## config.mk

```make
export PLATFORM = ihp-sg13g2
export DESIGN_NAME = vga_palette_colorizer
export DESIGN_NICKNAME = d
export VERILOG_FILES = /design/src/rtl/vga_palette_colorizer.sv
export SDC_FILE = /design/constraint.sdc
export NUM_CORES = 1
export LEC_CHECK = 0
export ABC_AREA = 1
export BUFFER_PORTS_ARGS = -buffer_cell sg13g2_buf_1
export CORE_MARGIN = 17
export CORE_UTILIZATION = 50
export DETAILED_ROUTE_END_ITERATION = 10
export PLACE_DENSITY = 0.7
export SYNTH_ARGS = -nofsm -noshare
export SYNTH_HDL_FRONTEND = slang
export SYNTH_SLANG_ARGS = --single-unit
```

## constraint.sdc

```tcl
create_clock -name clock -period 1.2 [get_ports clock]
set_input_delay 0.12 -clock clock [delete_from_list [all_inputs] [get_ports clock]]
set_output_delay 0.12 -clock clock [all_outputs]
set_load 0.01 [all_outputs]
```

## src/rtl/vga_palette_colorizer.sv

```systemverilog
// Palette-driven VGA colorizer: world pixel plus prioritised icon layers, 2-clock latency.
// Define COLORIZER_BLINK_EN to build the per-entry, vsync-counted blink attribute.
`timescale 1ns/1ps
module vga_palette_colorizer #(
  parameter int COLOR_BITS   = 4,
  parameter int WORLD_BITS   = 2,
  parameter int ICON_BITS    = 4,
  parameter int ICON_LAYERS  = 2,
  parameter int PAL_AW       = 5,
  parameter int BLINK_FRAMES = 30
) (
  input  logic                             clock,
  input  logic                             reset_n,
  input  logic                             video_on,
  input  logic                             vsync,
  input  logic [WORLD_BITS-1:0]            world_pixel,
  input  logic [ICON_LAYERS*ICON_BITS-1:0] icon,
  input  logic                             pal_we,
  input  logic [PAL_AW-1:0]                pal_addr,
  input  logic [3*COLOR_BITS:0]            pal_wdata,
  output logic [3*COLOR_BITS:0]            pal_rdata,
  output logic [3*COLOR_BITS-1:0]          VGA
);
  localparam int RGBW   = 3 * COLOR_BITS;
  localparam int EW     = RGBW + 1;
  localparam int NWORLD = 1 << WORLD_BITS;
  localparam int NENT   = NWORLD + (1 << ICON_BITS);
  localparam int DEPTH  = 1 << PAL_AW;
  localparam int REP    = (COLOR_BITS + 3) / 4;

  typedef logic [EW-1:0] entry_t;

  // Nibble repeated MSB-first, then truncated to the channel width.
  function automatic logic [COLOR_BITS-1:0] scale(input logic [3:0] n);
    logic [4*REP-1:0] rep;
    rep = {REP{n}};
    return rep[4*REP-1 -: COLOR_BITS];
  endfunction

  function automatic entry_t def_entry(input int i);
    logic [11:0] h;
    h = 12'h000;
    if (i < NWORLD) begin
      case (i)
        0:       h = 12'hBBB;
        2:       h = 12'hF51;
        3:       h = 12'hFFF;
        default: h = 12'h000;
      endcase
    end else begin
      case (i - NWORLD)
        2:       h = 12'h00F;
        3:       h = 12'hF00;
        4:       h = 12'h3A6;
        5:       h = 12'hF51;
        6:       h = 12'h444;
        default: h = 12'h000;
      endcase
    end
    return {1'b0, scale(h[11:8]), scale(h[7:4]), scale(h[3:0])};
  endfunction

  entry_t            pal [DEPTH];
  entry_t            hit;
  logic [PAL_AW-1:0] sel;
  logic [PAL_AW-1:0] idx_q;
  logic              vld_q;
  logic              mapped;
  logic              blink_phase;

  assign mapped = int'(pal_addr) < NENT;
  assign hit    = pal[idx_q];

  // Walk from the lowest priority layer up so layer 0 overrides last.
  always_comb begin
    sel = PAL_AW'(world_pixel);
    for (int k = ICON_LAYERS - 1; k >= 0; k--) begin
      if (icon[k*ICON_BITS +: ICON_BITS] != '0)
        sel = PAL_AW'(NWORLD) + PAL_AW'(icon[k*ICON_BITS +: ICON_BITS]);
    end
  end

  always_ff @(posedge clock or negedge reset_n) begin
    if (!reset_n) begin
      for (int i = 0; i < DEPTH; i++)
        pal[i] <= (i < NENT) ? def_entry(i) : '0;
      idx_q     <= '0;
      vld_q     <= 1'b0;
      pal_rdata <= '0;
      VGA       <= '0;
    end else begin
      if (pal_we && mapped)
        pal[pal_addr] <= pal_wdata;
      pal_rdata <= pal[pal_addr];
      idx_q     <= sel;
      vld_q     <= video_on;
      if (vld_q && !(hit[RGBW] && blink_phase))
        VGA <= hit[RGBW-1:0];
      else
        VGA <= '0;
    end
  end

`ifdef COLORIZER_BLINK_EN
  logic       vsync_q;
  logic [7:0] frame_cnt;

  always_ff @(posedge clock or negedge reset_n) begin
    if (!reset_n) begin
      vsync_q     <= 1'b0;
      frame_cnt   <= '0;
      blink_phase <= 1'b0;
    end else begin
      vsync_q <= vsync;
      if (vsync && !vsync_q) begin
        if (frame_cnt == 8'(BLINK_FRAMES - 1)) begin
          frame_cnt   <= '0;
          blink_phase <= ~blink_phase;
        end else begin
          frame_cnt <= frame_cnt + 8'd1;
        end
      end
    end
  end
`else
  logic unused_blink;
  assign blink_phase  = 1'b0;
  assign unused_blink = ^{vsync, 8'(BLINK_FRAMES)};
`endif

endmodule

```

# Yosys cells after proc, flatten, opt, wreduce, memory -nomap -nowiden
# Cells that the tools add are included.
# classes
add_sub_neg	2
n_mux	12
reduce_logical	4
order_cmp	4
n_bitwise	2
# op_table
operator	count
$bwmux W416	1
$bmux W13 S5	2
$demux W13 S5	1
$mux W13	3
$mux W12	3
$ge A6 B6 Y1 const B	2
$not A5 Y6	2
$add A3 B4 Y5 const A	2
$mux W5	2
$reduce_bool A4 Y1	2
$lt A6 B1 Y1 const B	1
$lt A5 B5 Y1 const B	1
$logic_and A1 B1 Y1	2
# word_totals
inputBits	33
elab_cells	60
regBits	447

# Logic depth before layout (Yosys ltp)
# Gate-level depths: netlist of the first run.
# logic_depth
word_depth	6
ltp_mapped	11
ltp_nobuf	9

# Worst setup path after synthesis of the first run
# No wires, ideal clock.
# synth_timing
kind	flip-flop to flip-flop
startpoint	register idx_q[0]
endpoint	register VGA[1]
required_ns	1.080
path_stages_with_launch	11
arrival_ns	0.816
path_slack_ns	0.264
setup_time_ns	0.120
cell_sequence	dfrbpq_1 > buf_8 > inv_2 > buf_8 > buf_4 > a21oi_1 > o21ai_1 > o21ai_1 > nand2_1 > a21oi_1 > nor2b_1
# synth_via
elab_chain_len	5
# synth_lines
item	line_no	text
start: declaration	66	logic [PAL_AW-1:0] idx_q;
start signal: assignment	95	idx_q <= sel;
$not A5 Y6 (implied by the code)	72	assign hit = pal[idx_q];
$bmux W13 S5	72	
$mux W12 (implied by the code) (2 in a row)	72	
$mux W12	97	if (vld_q && !(hit[RGBW] && blink_phase))
end signal: assignment	98	VGA <= hit[RGBW-1:0];
end: declaration	22	output logic [3*COLOR_BITS-1:0] VGA
# No other way between the ends. The select of a mux whose other input is x is not followed.
# A chain may end at the register's enable or synchronous reset.

# Final worst setup path of the first run
# layout_timing
startpoint	register idx_q[2]
endpoint	register VGA[9]
# The elaborated chain is that of the path after synthesis.

==> impl_results.rst, run 1 <==
.. list-table::
   :header-rows: 1

   * - Metric
     - Value
   * - Wire length on Metal4
     - 5.55 mm
   * - Worst slack at placement
     - -193 ps
   * - Maximum operating frequency
     - 786 MHz
   * - Status
     - complete, but fails checks
   * - Maximum fanout along the worst path
     - 8
   * - Average wire per standard cell
     - 31.6 microns
   * - Placeable core area
     - 55500 sq um
   * - Post-synthesis sequential area ratio
     - 50.8%
   * - Max Clock Skew
     - 13.2 ps
   * - Setup repair after global routing missed its margin
     - true
   * - Power Internal
     - 22300 uW
   * - Clock tree from TritonCTS
     - done
   * - Placement row count
     - 62
   * - Pin count of the biggest net entering global routing
     - 9
   * - Fraction of layout instances using a drive strength above 1
     - 14.1%
   * - Library cell occupying the most area in the post-synthesis netlist
     - sg13g2_dfrbpq_1
   * - Die Footprint
     - 73400 sq um
   * - Required time of the critical path
     - 1370 ps
   * - Count of buffers from port buffering
     - 56
   * - Global-route wire length before repair
     - 104 mm
   * - Remaining antenna violation count after routing
     - 0
   * - CP startpoint kind
     - register
   * - Number of distinct standard cells referenced by the synthesized netlist
     - 26
   * - Pwr Density
     - 834 nW/um^2
   * - Worst Setup Slack, final
     - -71.5 ps
   * - Class of the tightest hold or removal check
     - in2reg
   * - Hold Fails Final Rpt
     - 0
   * - Inserted Clock Buffers
     - 46
   * - Slew HR
     - 87.9%
   * - Post-route fraction of the period consumed by the critical path
     - 106%
   * - Arrival time worst endpoint
     - 1440 ps
   * - Placer congestion estimate
     - 0.537
   * - Total via count after detailed routing
     - 14900
   * - Power share of the sequential group
     - 58.2%
   * - Total global routing track utilization
     - 12.1%
   * - Area of the mapped netlist
     - 28100 sq um
   * - Overall overflow remaining after global route
     - 0
   * - # setup viols final
     - 2
   * - Total detailed-routing wirelength
     - 68.8 mm
   * - Number of max-capacitance violations reported
     - 0
   * - Seq cells post-synth
     - 291
   * - Insertion delay to the later sink of the worst-skew pair
     - 310 ps
   * - HPWL Detailed
     - 52.7 mm
   * - Number of warning messages in the yosys log
     - 1
   * - Width of the die
     - 271 microns
   * - Wire length on Metal2
     - 32.8 mm
   * - Max rail drop VDD
     - 37.1 mV
   * - Cell chain of the critical path
     - buf_8 -> inv_16 -> buf_16 -> buf_16 -> a21oi_2 -> nand2_1 -> nand3_1 -> nand3_1 -> nand2_1 -> nand2_2 -> a21oi_2
   * - Switching component of the power
     - 5650 uW
   * - Gate count after technology mapping
     - 1860
   * - Total Power
     - 27900 uW
   * - Drt first pass iters
     - 5
   * - Number of well taps
     - 0
   * - Iteration-0 DRC Markers
     - 1182
   * - Number of levels in the clock H-tree
     - 3
   * - Minimum period implied by the final worst setup slack
     - 1270 ps
   * - Final max-slew violation count
     - 0
   * - Largest stage delay on the critical path
     - 180 ps
   * - Total DRC errors in the routed layout
     - 0
   * - Switching share of total power
     - 20.2%
   * - Count of fill cells added during filler insertion
     - 2847
   * - Biggest area contributors in the synthesized netlist
     - sg13g2_dfrbpq_1 (51%), sg13g2_nand2_1 (12%), sg13g2_o21ai_1 (11%)
   * - Die Y-Extent
     - 271 microns
   * - Proportion of power drawn by the clock network
     - 30.1%
   * - Nets in the synthesized netlist
     - 1893
   * - Routed Metal3 length
     - 30.4 mm
   * - Ant. Diodes
     - 0
   * - Cell with the largest stage delay on the worst path
     - sg13g2_dfrbpq_1
   * - CP Class
     - reg2reg
   * - Max Root-Sink Buffers
     - 3
   * - Proportion of netlist area held by the largest area contributor
     - 50.8%
   * - Number of nets at the end of the flow
     - 2211
   * - Logic pwr share
     - 11.7%
   * - Leakage power of the design
     - 1.62 uW
   * - Kind of end point of the critical path
     - register
   * - Actual slew at the worst max-slew pin
     - 305 ps
   * - Initial cell density of the core
     - 50.6%
   * - Initial antenna violation count
     - 0
   * - Violated checks
     - negative setup slack
   * - Detailed-route vias per instance
     - 6.84
   * - Number of top-level pins
     - 58
   * - Core Util, Final
     - 60.4%
   * - CTS root buffer
     - sg13g2_buf_8
   * - Post-synthesis area per instance
     - 15.1 sq um
   * - Clock sink count
     - 291
   * - Clock transition at the registers of the reported paths
     - 30 ps
   * - Vias in the first global route
     - 14300
   * - Max-fanout violation count
     - 0
   * - Area growth from synthesis to final layout
     - 19.3%
## path summary, 6_finish.rpt
path                       cells past startpoint  slack, ps      from       end
max in group asynchronous                      5        480   reset_n  pal[276]
hold reg to reg                                2        290  pal[402]  pal[402]
hold / removal                                 3         40   icon[3]  idx_q[4]
setup reg to reg                              11        -70  idx_q[2]    VGA[9]
setup / recovery                              11        -70  idx_q[2]    VGA[9]
min in group asynchronous                      2        230   reset_n  idx_q[2]
## state kept, by name (all words and copies together) (netlist names)
name / cells
vld_q: 1
pal_rdata: 13
pal: 260
VGA: 12
idx_q: 5
## metal layers
layer | track usage, % | vias up | share of wire (%)
Metal5 | 0 | - | 0.081
Metal1 | - | 7136 | -
Metal4 | 0.904 | 25 | 8.1
Metal2 | 29.4 | 7021 | 48
Metal3 | 19.3 | 720 | 44
## repair_timing
| item | 4_1_cts | 5_1_grt |
|---|---|---|
| pin swaps | 8 | 24 |
| setup buffers | 4 | 1 |
| gates resized for setup | 23 | 43 |
| hold endpoints to repair | 13 | 0 |
| hold buffers | 7 | 0 |
| setup endpoints to repair | 9 | 12 |
## through the flow
step,TNS (ps),hold WS (ps),instance area [sq um],instances
after floorplan,0,152,28100,1860
after global routing,-695,22.8,33500,2180
final,-74.9,35.8,33500,2180
after CTS,-6.99,5.15,33100,2180
after detailed placement,-5710,208,30800,2119
after global placement,-1650,206,30700,2117
## worst max-delay path: cells and delay by family (launching register included)
kind | cells | cell delay, ps
and+or+nand+nor | 5 | 480
buffers and inverters | 4 | 320
DFF | 1 | 180
AOI/OAI and AO/OA | 2 | 150
## logic make-up (layout without fill, tap and decap cells)
| kind of cell | Yosys count | after routing | share of synthesized area (%) |
|---|---|---|---|
| compound gates | 577 | 577 | 19.7 |
| buf+inv | 318 | 638 | 10.4 |
| flops | 291 | 291 | 50.8 |
| mux | 4 | 4 | 0.259 |
| simple gates | 670 | 670 | 18.9 |
## cells in the mapped netlist
cell type	number
sg13g2_dfrbpq_1	291
sg13g2_nand4_1	1
sg13g2_a22oi_1	143
sg13g2_buf_8	27
sg13g2_buf_1	35
sg13g2_nand2_1	455
sg13g2_nand2b_1	42
sg13g2_nor3_1	2
sg13g2_mux2_1	4
sg13g2_nor2_2	8
sg13g2_nor4_1	2
sg13g2_a21o_1	8
sg13g2_buf_2	58
sg13g2_inv_4	1
sg13g2_nor3_2	6
sg13g2_nor2_1	18
sg13g2_inv_2	4
sg13g2_a21oi_1	97
sg13g2_a221oi_1	3
sg13g2_nand3_1	125
sg13g2_o21ai_1	326
sg13g2_nor2b_1	5
sg13g2_inv_1	149
sg13g2_nand2_2	6
sg13g2_inv_8	1
sg13g2_buf_4	43
## cell usage in the layout (no fill, tap or decap), types with 10 or more instances in the layout
cell type / instances
sg13g2_buf_16: 53
sg13g2_a21oi_1: 87
sg13g2_dfrbpq_1: 289
sg13g2_inv_1: 149
sg13g2_nor2_1: 16
sg13g2_buf_8: 75
sg13g2_buf_2: 80
sg13g2_nand2_2: 16
sg13g2_nand3_1: 125
sg13g2_buf_1: 218
sg13g2_a21oi_2: 10
sg13g2_buf_4: 50
sg13g2_nand2_1: 445
sg13g2_a22oi_1: 143
sg13g2_nor2_2: 10
sg13g2_o21ai_1: 326
sg13g2_nand2b_1: 42
## layout make-up
| cell class | instances | area, sq um | share of cell area, % |
|---|---|---|---|
| Clock buffer | 50 | 2070 | 6.19 |
| Inverter | 155 | 896 | 2.68 |
| Multi-Input combinational cell | 1251 | 11000 | 32.9 |
| Sequential cell | 291 | 14300 | 42.6 |
| Timing Repair Buffer | 433 | 5250 | 15.7 |
## power by group through the flow
| stage | logic (uW) | clock network, uW | registers (uW) |
|---|---|---|---|
| after floorplan | 1990 | 0 | 16000 |
| after global placement | 2950 | 0 | 16300 |
| after detailed placement | 3070 | 0 | 16300 |
| after CTS | 3140 | 8400 | 16200 |
| after global routing | 3620 | 8760 | 16400 |
| final | 3280 | 8400 | 16200 |
No activity file was read; power rests on OpenSTA's default activity.
==> run 2: changes to the inputs <==
--- a/config.mk
+++ b/config.mk
@@ -8,9 +8,8 @@
 export ABC_AREA = 1
 export BUFFER_PORTS_ARGS = -buffer_cell sg13g2_buf_1
 export CORE_MARGIN = 17
-export CORE_UTILIZATION = 50
+export CORE_UTILIZATION = 30
 export DETAILED_ROUTE_END_ITERATION = 10
-export PLACE_DENSITY = 0.7
 export SYNTH_ARGS = -nofsm -noshare
 export SYNTH_HDL_FRONTEND = slang
 export SYNTH_SLANG_ARGS = --single-unit
==> run 2 against run 1 <==
Against the previous run:
- total power up 3.0%
- sequential share of layout area shrank 0.96 points
- largest power group unchanged
- maximum frequency is 4.7% higher
- final cell count increased by 0.69%
- count of clock-buffer cells in the layout did not move
- the run still ends with negative setup slack unresolved
- clock skew shrank 7.0 ps
- combinational power up 3%
- sequential cell count is the same
- global-route usage shrank 4.2 points
- worst setup slack improved by 58 ps
- first-iteration DRC count down 7.1%
- non-clock buffer count grew 15
==> impl_results.rst, run 2 (synthesized netlist as in run 1, its figures left out) <==
.. list-table::
   :header-rows: 1

   * - Metric
     - Value
   * - Die Y-Extent
     - 340 microns (+25%)
   * - Remaining antenna violation count after routing
     - 0 (unchanged)
   * - Hold Fails Final Rpt
     - 0 (unchanged)
   * - Total detailed-routing wirelength
     - 71.8 mm (+4.3%)
   * - HPWL Detailed
     - 56.1 mm (+6.6%)
   * - Number of max-capacitance violations reported
     - 0 (unchanged)
   * - Worst Setup Slack, final
     - -14.0 ps (+57.5 ps)
   * - Number of cells on the worst reg-to-reg path
     - 10 (-1)
   * - Top flop regs
     - pal x260, pal_rdata x13, VGA x12
   * - Total via count after detailed routing
     - 14900 (-0.13%)
   * - Startpoint of the worst register-to-register path
     - idx_q[0]
   * - Fraction of layout instances using a drive strength above 1
     - 15.9% (+1.8 points)
   * - Clock transition at the registers of the reported paths
     - 20 ps (about the same)
   * - Leakage power of the design
     - 3.88 uW (+140%)
   * - CP startpoint kind
     - register
   * - Number of levels in the clock H-tree
     - 3 (unchanged)
   * - Overall overflow remaining after global route
     - 0 (unchanged)
   * - Required time of the critical path
     - 1340 ps (-30 ps)
   * - Slew HR
     - 83.8% (-4.1 points)
   * - Post-route fraction of the period consumed by the critical path
     - 101% (-4.8 points)
   * - Area growth from synthesis to final layout
     - 22.0%
   * - Setup repair after global routing missed its margin
     - true
   * - Max-fanout violation count
     - 0 (unchanged)
   * - Placeable core area
     - 92300 sq um (+66%)
   * - Top cell family by delay on the critical path
     - simple AND/OR/NAND/NOR gates
   * - Cell chain of the critical path
     - inv_4 -> buf_8 -> buf_8 -> a21oi_1 -> nand2_1 -> nand3_1 -> nand3_1 -> nand2_1 -> nand2_1 -> a21oi_2
   * - Worst R2R End
     - VGA[5]
   * - Placement row count
     - 80 (+29%)
   * - Final Cell Area
     - 34300 sq um (+2.3%)
   * - Largest register by flop count
     - pal
   * - Critical path buffer and inverter count
     - 3 (-1)
   * - Average wire per standard cell
     - 32.7 microns (+3.6%)
   * - Insertion delay to the later sink of the worst-skew pair
     - 270 ps (-40 ps)
   * - Violated checks
     - negative setup slack
   * - Drt first pass iters
     - 5 (unchanged)
   * - Number of well taps
     - 0 (unchanged)
   * - Commonest cells after routing, fill and taps aside
     - sg13g2_nand2_1 (442), sg13g2_o21ai_1 (326), sg13g2_dfrbpq_1 (289), sg13g2_buf_1 (201), sg13g2_inv_1 (149)
   * - Core Util, Final
     - 37.1% (-23 points)
   * - Clock tree from TritonCTS
     - done
   * - Max rail drop VDD
     - 37.8 mV (+1.9%)
   * - Cell with the largest stage delay on the worst path
     - sg13g2_dfrbpq_2
   * - Initial antenna violation count
     - 0 (unchanged)
   * - Largest stage delay on the critical path
     - 240 ps (+60 ps)
   * - Maximum fanout along the worst path
     - 8 (unchanged)
   * - Pin count of the biggest net entering global routing
     - 9 (unchanged)
   * - Vias in the first global route
     - 14500 (+1.3%)
   * - Actual slew at the worst max-slew pin
     - 407 ps (+102 ps)
   * - Total DRC errors in the routed layout
     - 0 (unchanged)
   * - Total global routing track utilization
     - 7.95% (-4.2 points)
   * - Detailed-route vias per instance
     - 6.78 (-0.82%)
   * - Total Power
     - 28700 uW (+3.0%)
   * - Max Clock Skew
     - 6.19 ps (-6.98 ps)
   * - CTS root buffer
     - sg13g2_buf_16
   * - Ant. Diodes
     - 0 (unchanged)
   * - Placed instance area
     - 31400 sq um (+2.2%)
   * - Max Root-Sink Buffers
     - 3 (unchanged)
   * - Setup crit end
     - VGA[5]
   * - Clock sink count
     - 291 (unchanged)
   * - Arrival time worst endpoint
     - 1350 ps (-90 ps)
   * - Dominant cell type by count on the critical path
     - sg13g2_nand2_1
   * - Kind of end point of the critical path
     - register
   * - Width of the die
     - 340 microns (+25%)
   * - Slack of the worst reg-to-reg path
     - -10 ps (+60 ps)
   * - Maximum operating frequency
     - 824 MHz (+4.7%)
   * - Instance count on the critical path
     - 10 (-1)
   * - Minimum period implied by the final worst setup slack
     - 1210 ps (-57.5 ps)
   * - Number of nets at the end of the flow
     - 2226 (+0.68%)
   * - Iteration-0 DRC Markers
     - 1098 (-7.1%)
   * - Die Footprint
     - 116000 sq um (+57%)
   * - CP Class
     - reg2reg
   * - Status
     - complete, but fails checks
   * - # setup viols final
     - 1 (-1)
   * - Largest register FFs
     - 260 (unchanged)
   * - Placer congestion estimate
     - 0.504 (-6.3%)
   * - Number of top-level pins
     - 58 (unchanged)
   * - Initial cell density of the core
     - 30.4% (-20 points)
   * - Final max-slew violation count
     - 0 (unchanged)
   * - Pwr Density
     - 839 nW/um^2 (+0.65%)
   * - Count of buffers from port buffering
     - 56 (unchanged)
   * - Global-route wire length before repair
     - 108 mm (+3.5%)
   * - Inserted Clock Buffers
     - 46 (unchanged)
   * - Class of the tightest hold or removal check
     - in2reg
   * - First element of the critical path
     - idx_q[0]
   * - Commonest non-fill, non-tap cell in the layout
     - sg13g2_nand2_1
==> run 2: metrics by stage <==
step / std cells / TNS [ps] / worst slack, ps / hold slack (ps)
after CTS: 2196 / -24.5 / -11.8 / 4.13
after global routing: 2195 / -817 / -87.3 / 14.5
final: 2195 / -14.0 / -14.0 / 41.3
after global placement: 2136 / -2830 / -130 / 225
after floorplan: 1860 / 0 / 264 / 152
after detailed placement: 2141 / -8810 / -272 / 215
==> run 2: worst min path at each step <==
stage	startpoint	endpoint	slack [ps]	cells past startpoint
floorplan	video_on	vld_q	150	0
global placement	video_on	vld_q	220	1
detailed placement	video_on	vld_q	220	1
CTS	icon[1]	idx_q[1]	4	2
global route	icon[1]	idx_q[1]	10	2
finish	icon[1]	idx_q[1]	40	2
==> run 2: area by class of cell <==
type / instances / area, sq um
Timing Repair Buffer: 448 / 5810
Inverter: 155 / 896
Fill cell: 5777 / 58100
Multi-Input combinational cell: 1251 / 11000
Sequential cell: 291 / 14300
Clock buffer: 50 / 2270
==> run 2: routing by layer <==
layer	part of all wire (%)	routed length, microns	vias to the layer above	track usage [%]
Metal5	0.23	163	-	0
Metal4	7.0	4990	31	0.607
Metal3	46	33400	700	13.3
Metal2	46	33300	6987	18.5
Metal1	-	-	7164	-
==> run 2: what timing repair did <==
action                                  CTS  global route
endpoints found under the setup margin   12            12
hold buffers                              2             0
pin swaps                                14            23
setup buffers                             3             0
cloned                                    0             0
gates resized for setup                  43            31
endpoints found under the hold margin     2             0
==> run 2: report_power, final <==
part | internal [uW] | switching [uW]
Clock | 6060 | 3030
Sequential | 15400 | 900
Combinational | 1490 | 1890
Total | 22900 | 5820
==> run 3: changes to the inputs <==
--- a/config.mk
+++ b/config.mk
@@ -10,6 +10,7 @@
 export CORE_MARGIN = 17
 export CORE_UTILIZATION = 30
 export DETAILED_ROUTE_END_ITERATION = 10
+export SETUP_SLACK_MARGIN = 0.5
 export SYNTH_ARGS = -nofsm -noshare
 export SYNTH_HDL_FRONTEND = slang
 export SYNTH_SLANG_ARGS = --single-unit
==> constraint.sdc (replaced) <==
create_clock -name clock -period 1.6 [get_ports clock]
set_input_delay 0.16 -clock clock [delete_from_list [all_inputs] [get_ports clock]]
set_output_delay 0.16 -clock clock [all_outputs]
set_load 0.01 [all_outputs]
==> run 3 against run 2 <==
Against the previous run:
- hold slack improved by 26 ps
- sequential cell count did not move
- combinational power decreased by 28%
- largest cell class unchanged
- clock power shrank 25%
- critical path depth grew 1
- global-route usage fell by 0.28 points
- the flow now finishes without violations
- register-to-register slack better by 410 ps
- critical endpoint unchanged
- core utilization decreased by 1.3 points
- highest routed layer unchanged
==> impl_results.rst, run 3 (synthesized netlist as in run 1, its figures left out) <==
.. list-table::
   :header-rows: 1

   * - Metric
     - Value
   * - Status
     - completed
   * - Largest register FFs
     - 260 (unchanged)
   * - Total via count after detailed routing
     - 14800 (-0.45%)
   * - Inserted Clock Buffers
     - 46 (unchanged)
   * - Setup repair after global routing missed its margin
     - true
   * - Top flop regs
     - pal x260, pal_rdata x13, VGA x12
   * - Startpoint of the worst register-to-register path
     - idx_q[2]
   * - Largest register by flop count
     - pal
   * - Commonest non-fill, non-tap cell in the layout
     - sg13g2_nand2_1
   * - # setup viols final
     - 0 (-1)
   * - Commonest cells after routing, fill and taps aside
     - sg13g2_nand2_1 (424), sg13g2_o21ai_1 (326), sg13g2_dfrbpq_1 (288), sg13g2_buf_1 (271), sg13g2_inv_1 (147)
   * - Initial antenna violation count
     - 0 (unchanged)
   * - Initial cell density of the core
     - 30.4% (unchanged)
   * - CTS root buffer
     - sg13g2_buf_16
   * - Worst Setup Slack, final
     - 393 ps (+407 ps)
   * - Pin count of the biggest net entering global routing
     - 9 (unchanged)
   * - Total Power
     - 21500 uW (-25%)
   * - Number of nets at the end of the flow
     - 2187 (-1.8%)
   * - Slew HR
     - 87.5% (+3.7 points)
   * - Remaining antenna violation count after routing
     - 0 (unchanged)
   * - Placed instance area
     - 29400 sq um (-6.5%)
   * - Maximum fanout along the worst path
     - 5 (-3)
   * - Width of the die
     - 340 microns (unchanged)
   * - Placeable core area
     - 92300 sq um (unchanged)
   * - Pwr Density
     - 649 nW/um^2 (-23%)
   * - Hold Fails Final Rpt
     - 0 (unchanged)
   * - CP Class
     - reg2reg
   * - Clock transition at the registers of the reported paths
     - 20 ps (about the same)
   * - Number of instances on the worst hold path
     - 2 (unchanged)
   * - Final Cell Area
     - 33100 sq um (-3.4%)
   * - TNS Setup
     - 0 ps (+14.0 ps)
   * - Overall overflow remaining after global route
     - 0 (unchanged)
   * - HPWL Detailed
     - 53.7 mm (-4.3%)
   * - Number of cells on the worst reg-to-reg path
     - 11 (+1)
   * - Iteration-0 DRC Markers
     - 1106 (+0.73%)
   * - Clock tree from TritonCTS
     - done
   * - Placer congestion estimate
     - 0.511 (+1.5%)
   * - Number of levels in the clock H-tree
     - 3 (unchanged)
   * - Total DRC errors in the routed layout
     - 0 (unchanged)
   * - Required time of the critical path
     - 1730 ps (+390 ps)
   * - Worst R2R End
     - VGA[5]
   * - Max Root-Sink Buffers
     - 3 (unchanged)
   * - Class of the tightest hold or removal check
     - in2reg
   * - Worst slack at placement
     - 125 ps (+397 ps)
   * - Minimum period implied by the final worst setup slack
     - 1210 ps (-7.47 ps)
   * - Max rail drop VDD
     - 24.1 mV (-36%)
   * - Die Y-Extent
     - 340 microns (unchanged)
   * - Kind of end point of the critical path
     - register
   * - Area growth from synthesis to final layout
     - 17.8%
   * - Total detailed-routing wirelength
     - 70.3 mm (-2.1%)
   * - Fraction of layout instances using a drive strength above 1
     - 12.7% (-3.2 points)
   * - Vias in the first global route
     - 14300 (-1.7%)
   * - Leakage power of the design
     - 3.91 uW (+0.95%)
   * - Max-fanout violation count
     - 0 (unchanged)
   * - Slack of the worst reg-to-reg path
     - 390 ps (+410 ps)
   * - Number of placed instances, taps included
     - 2068 (-3.4%)
   * - Actual slew at the worst max-slew pin
     - 314 ps (-92.7 ps)
   * - Arrival time worst endpoint
     - 1340 ps (about the same)
   * - Post-route fraction of the period consumed by the critical path
     - 75.4% (-26 points)
   * - Final max-slew violation count
     - 0 (unchanged)
   * - Die Footprint
     - 116000 sq um (unchanged)
   * - CP startpoint kind
     - register
   * - Max Clock Skew
     - 5.50 ps (-0.687 ps)
   * - Average wire per standard cell
     - 32.6 microns (-0.37%)
   * - Maximum operating frequency
     - 829 MHz (+0.62%)
   * - Total global routing track utilization
     - 7.67% (-0.28 points)
   * - Number of top-level pins
     - 58 (unchanged)
   * - Count of buffers from port buffering
     - 56 (unchanged)
   * - Global-route wire length before repair
     - 104 mm (-3.1%)
   * - Worst hold path endpoint
     - idx_q[2]
   * - Count of fill cells added during filler insertion
     - 5910 (+2.3%)
   * - Placement row count
     - 80 (unchanged)
   * - Ant. Diodes
     - 0 (unchanged)
   * - Drt first pass iters
     - 5 (unchanged)
   * - Number of well taps
     - 0 (unchanged)
   * - Clock sink count
     - 291 (unchanged)
   * - Detailed-route vias per instance
     - 6.87 (+1.4%)
   * - Number of standard cells in the final layout excluding fillers
     - 2156 (-1.8%)
   * - Source of the worst hold timing path
     - icon[2]
   * - Multi-input gate area in the final layout
     - 11200 sq um (+1.2%)
   * - Number of max-capacitance violations reported
     - 0 (unchanged)
   * - Insertion delay to the later sink of the worst-skew pair
     - 270 ps (about the same)
   * - Reg area
     - 14300 sq um (about the same)
run 3: cell count changes in the layout (fill, tap and decap cells not counted), sizes merged:
cell / change
dlygate4sd3: -1
buf: -38
run 3: power by group:
group / internal, uW / switching, uW / total [uW]
sequential: 11500 / 681 / 12200
clock: 4540 / 2260 / 6800
combinational: 1030 / 1410 / 2450
total: 17100 / 4350 / 21500
run 3: final cells by class:
cell class	count	area share [%]
Timing Repair Buffer	409	13.6
Inverter	155	2.75
Clock buffer	50	6.86
Multi-Input combinational cell	1251	33.7
Sequential cell	291	43.1
run 3: worst max-delay path by stage:
| stage | slack (ps) | start | end |
|---|---|---|---|
| after floorplan | 640 | pal_addr[1] | pal[276] |
| after global placement | 140 | pal_addr[1] | pal_rdata[12] |
| after detailed placement | 120 | pal_addr[1] | pal_rdata[3] |
| after CTS | 400 | idx_q[2] | VGA[5] |
| after global routing | 320 | idx_q[2] | VGA[2] |
| final | 390 | idx_q[2] | VGA[5] |
run 3: what timing repair did:
action / in CTS / in global routing
pin swaps: 21 / 53
endpoints found under the hold margin: 1 / 0
cloned: 0 / 0
hold buffers: 1 / 0
setup buffers: 11 / 26
endpoints found under the setup margin: 47 / 87
resized for setup: 103 / 63
run 3: metrics by stage:
| stage | utilization, % | hold WS (ps) |
|---|---|---|
| floorplan | - | 192 |
| finish | 35.8 | 67.4 |
| detailed placement | 31.8 | 257 |
| CTS | 35.0 | 29.9 |
| global route | 35.8 | 46.0 |
| global placement | 31.8 | 247 |
run 3: critical path, cell delays in order (launching register included):
cell and delay, ps:
sg13g2_dfrbpq_2 210, sg13g2_buf_8 110, sg13g2_buf_16 90, sg13g2_buf_16 70, sg13g2_nand2_2 40, sg13g2_o21ai_1 50
sg13g2_nand2_1 70, sg13g2_nand3_1 50, sg13g2_nand3_1 170, sg13g2_nand2_1 80, sg13g2_nand2_2 60, sg13g2_a21oi_2 80
run 3: routing by layer:
metal | wire length [microns] | global-route usage [%] | up-vias
Metal1 | - | - | 7068
Metal4 | 4690 | 0.333 | 11
Metal2 | 32900 | 17.9 | 6991
Metal5 | 123 | 0 | -
Metal3 | 32500 | 12.9 | 745
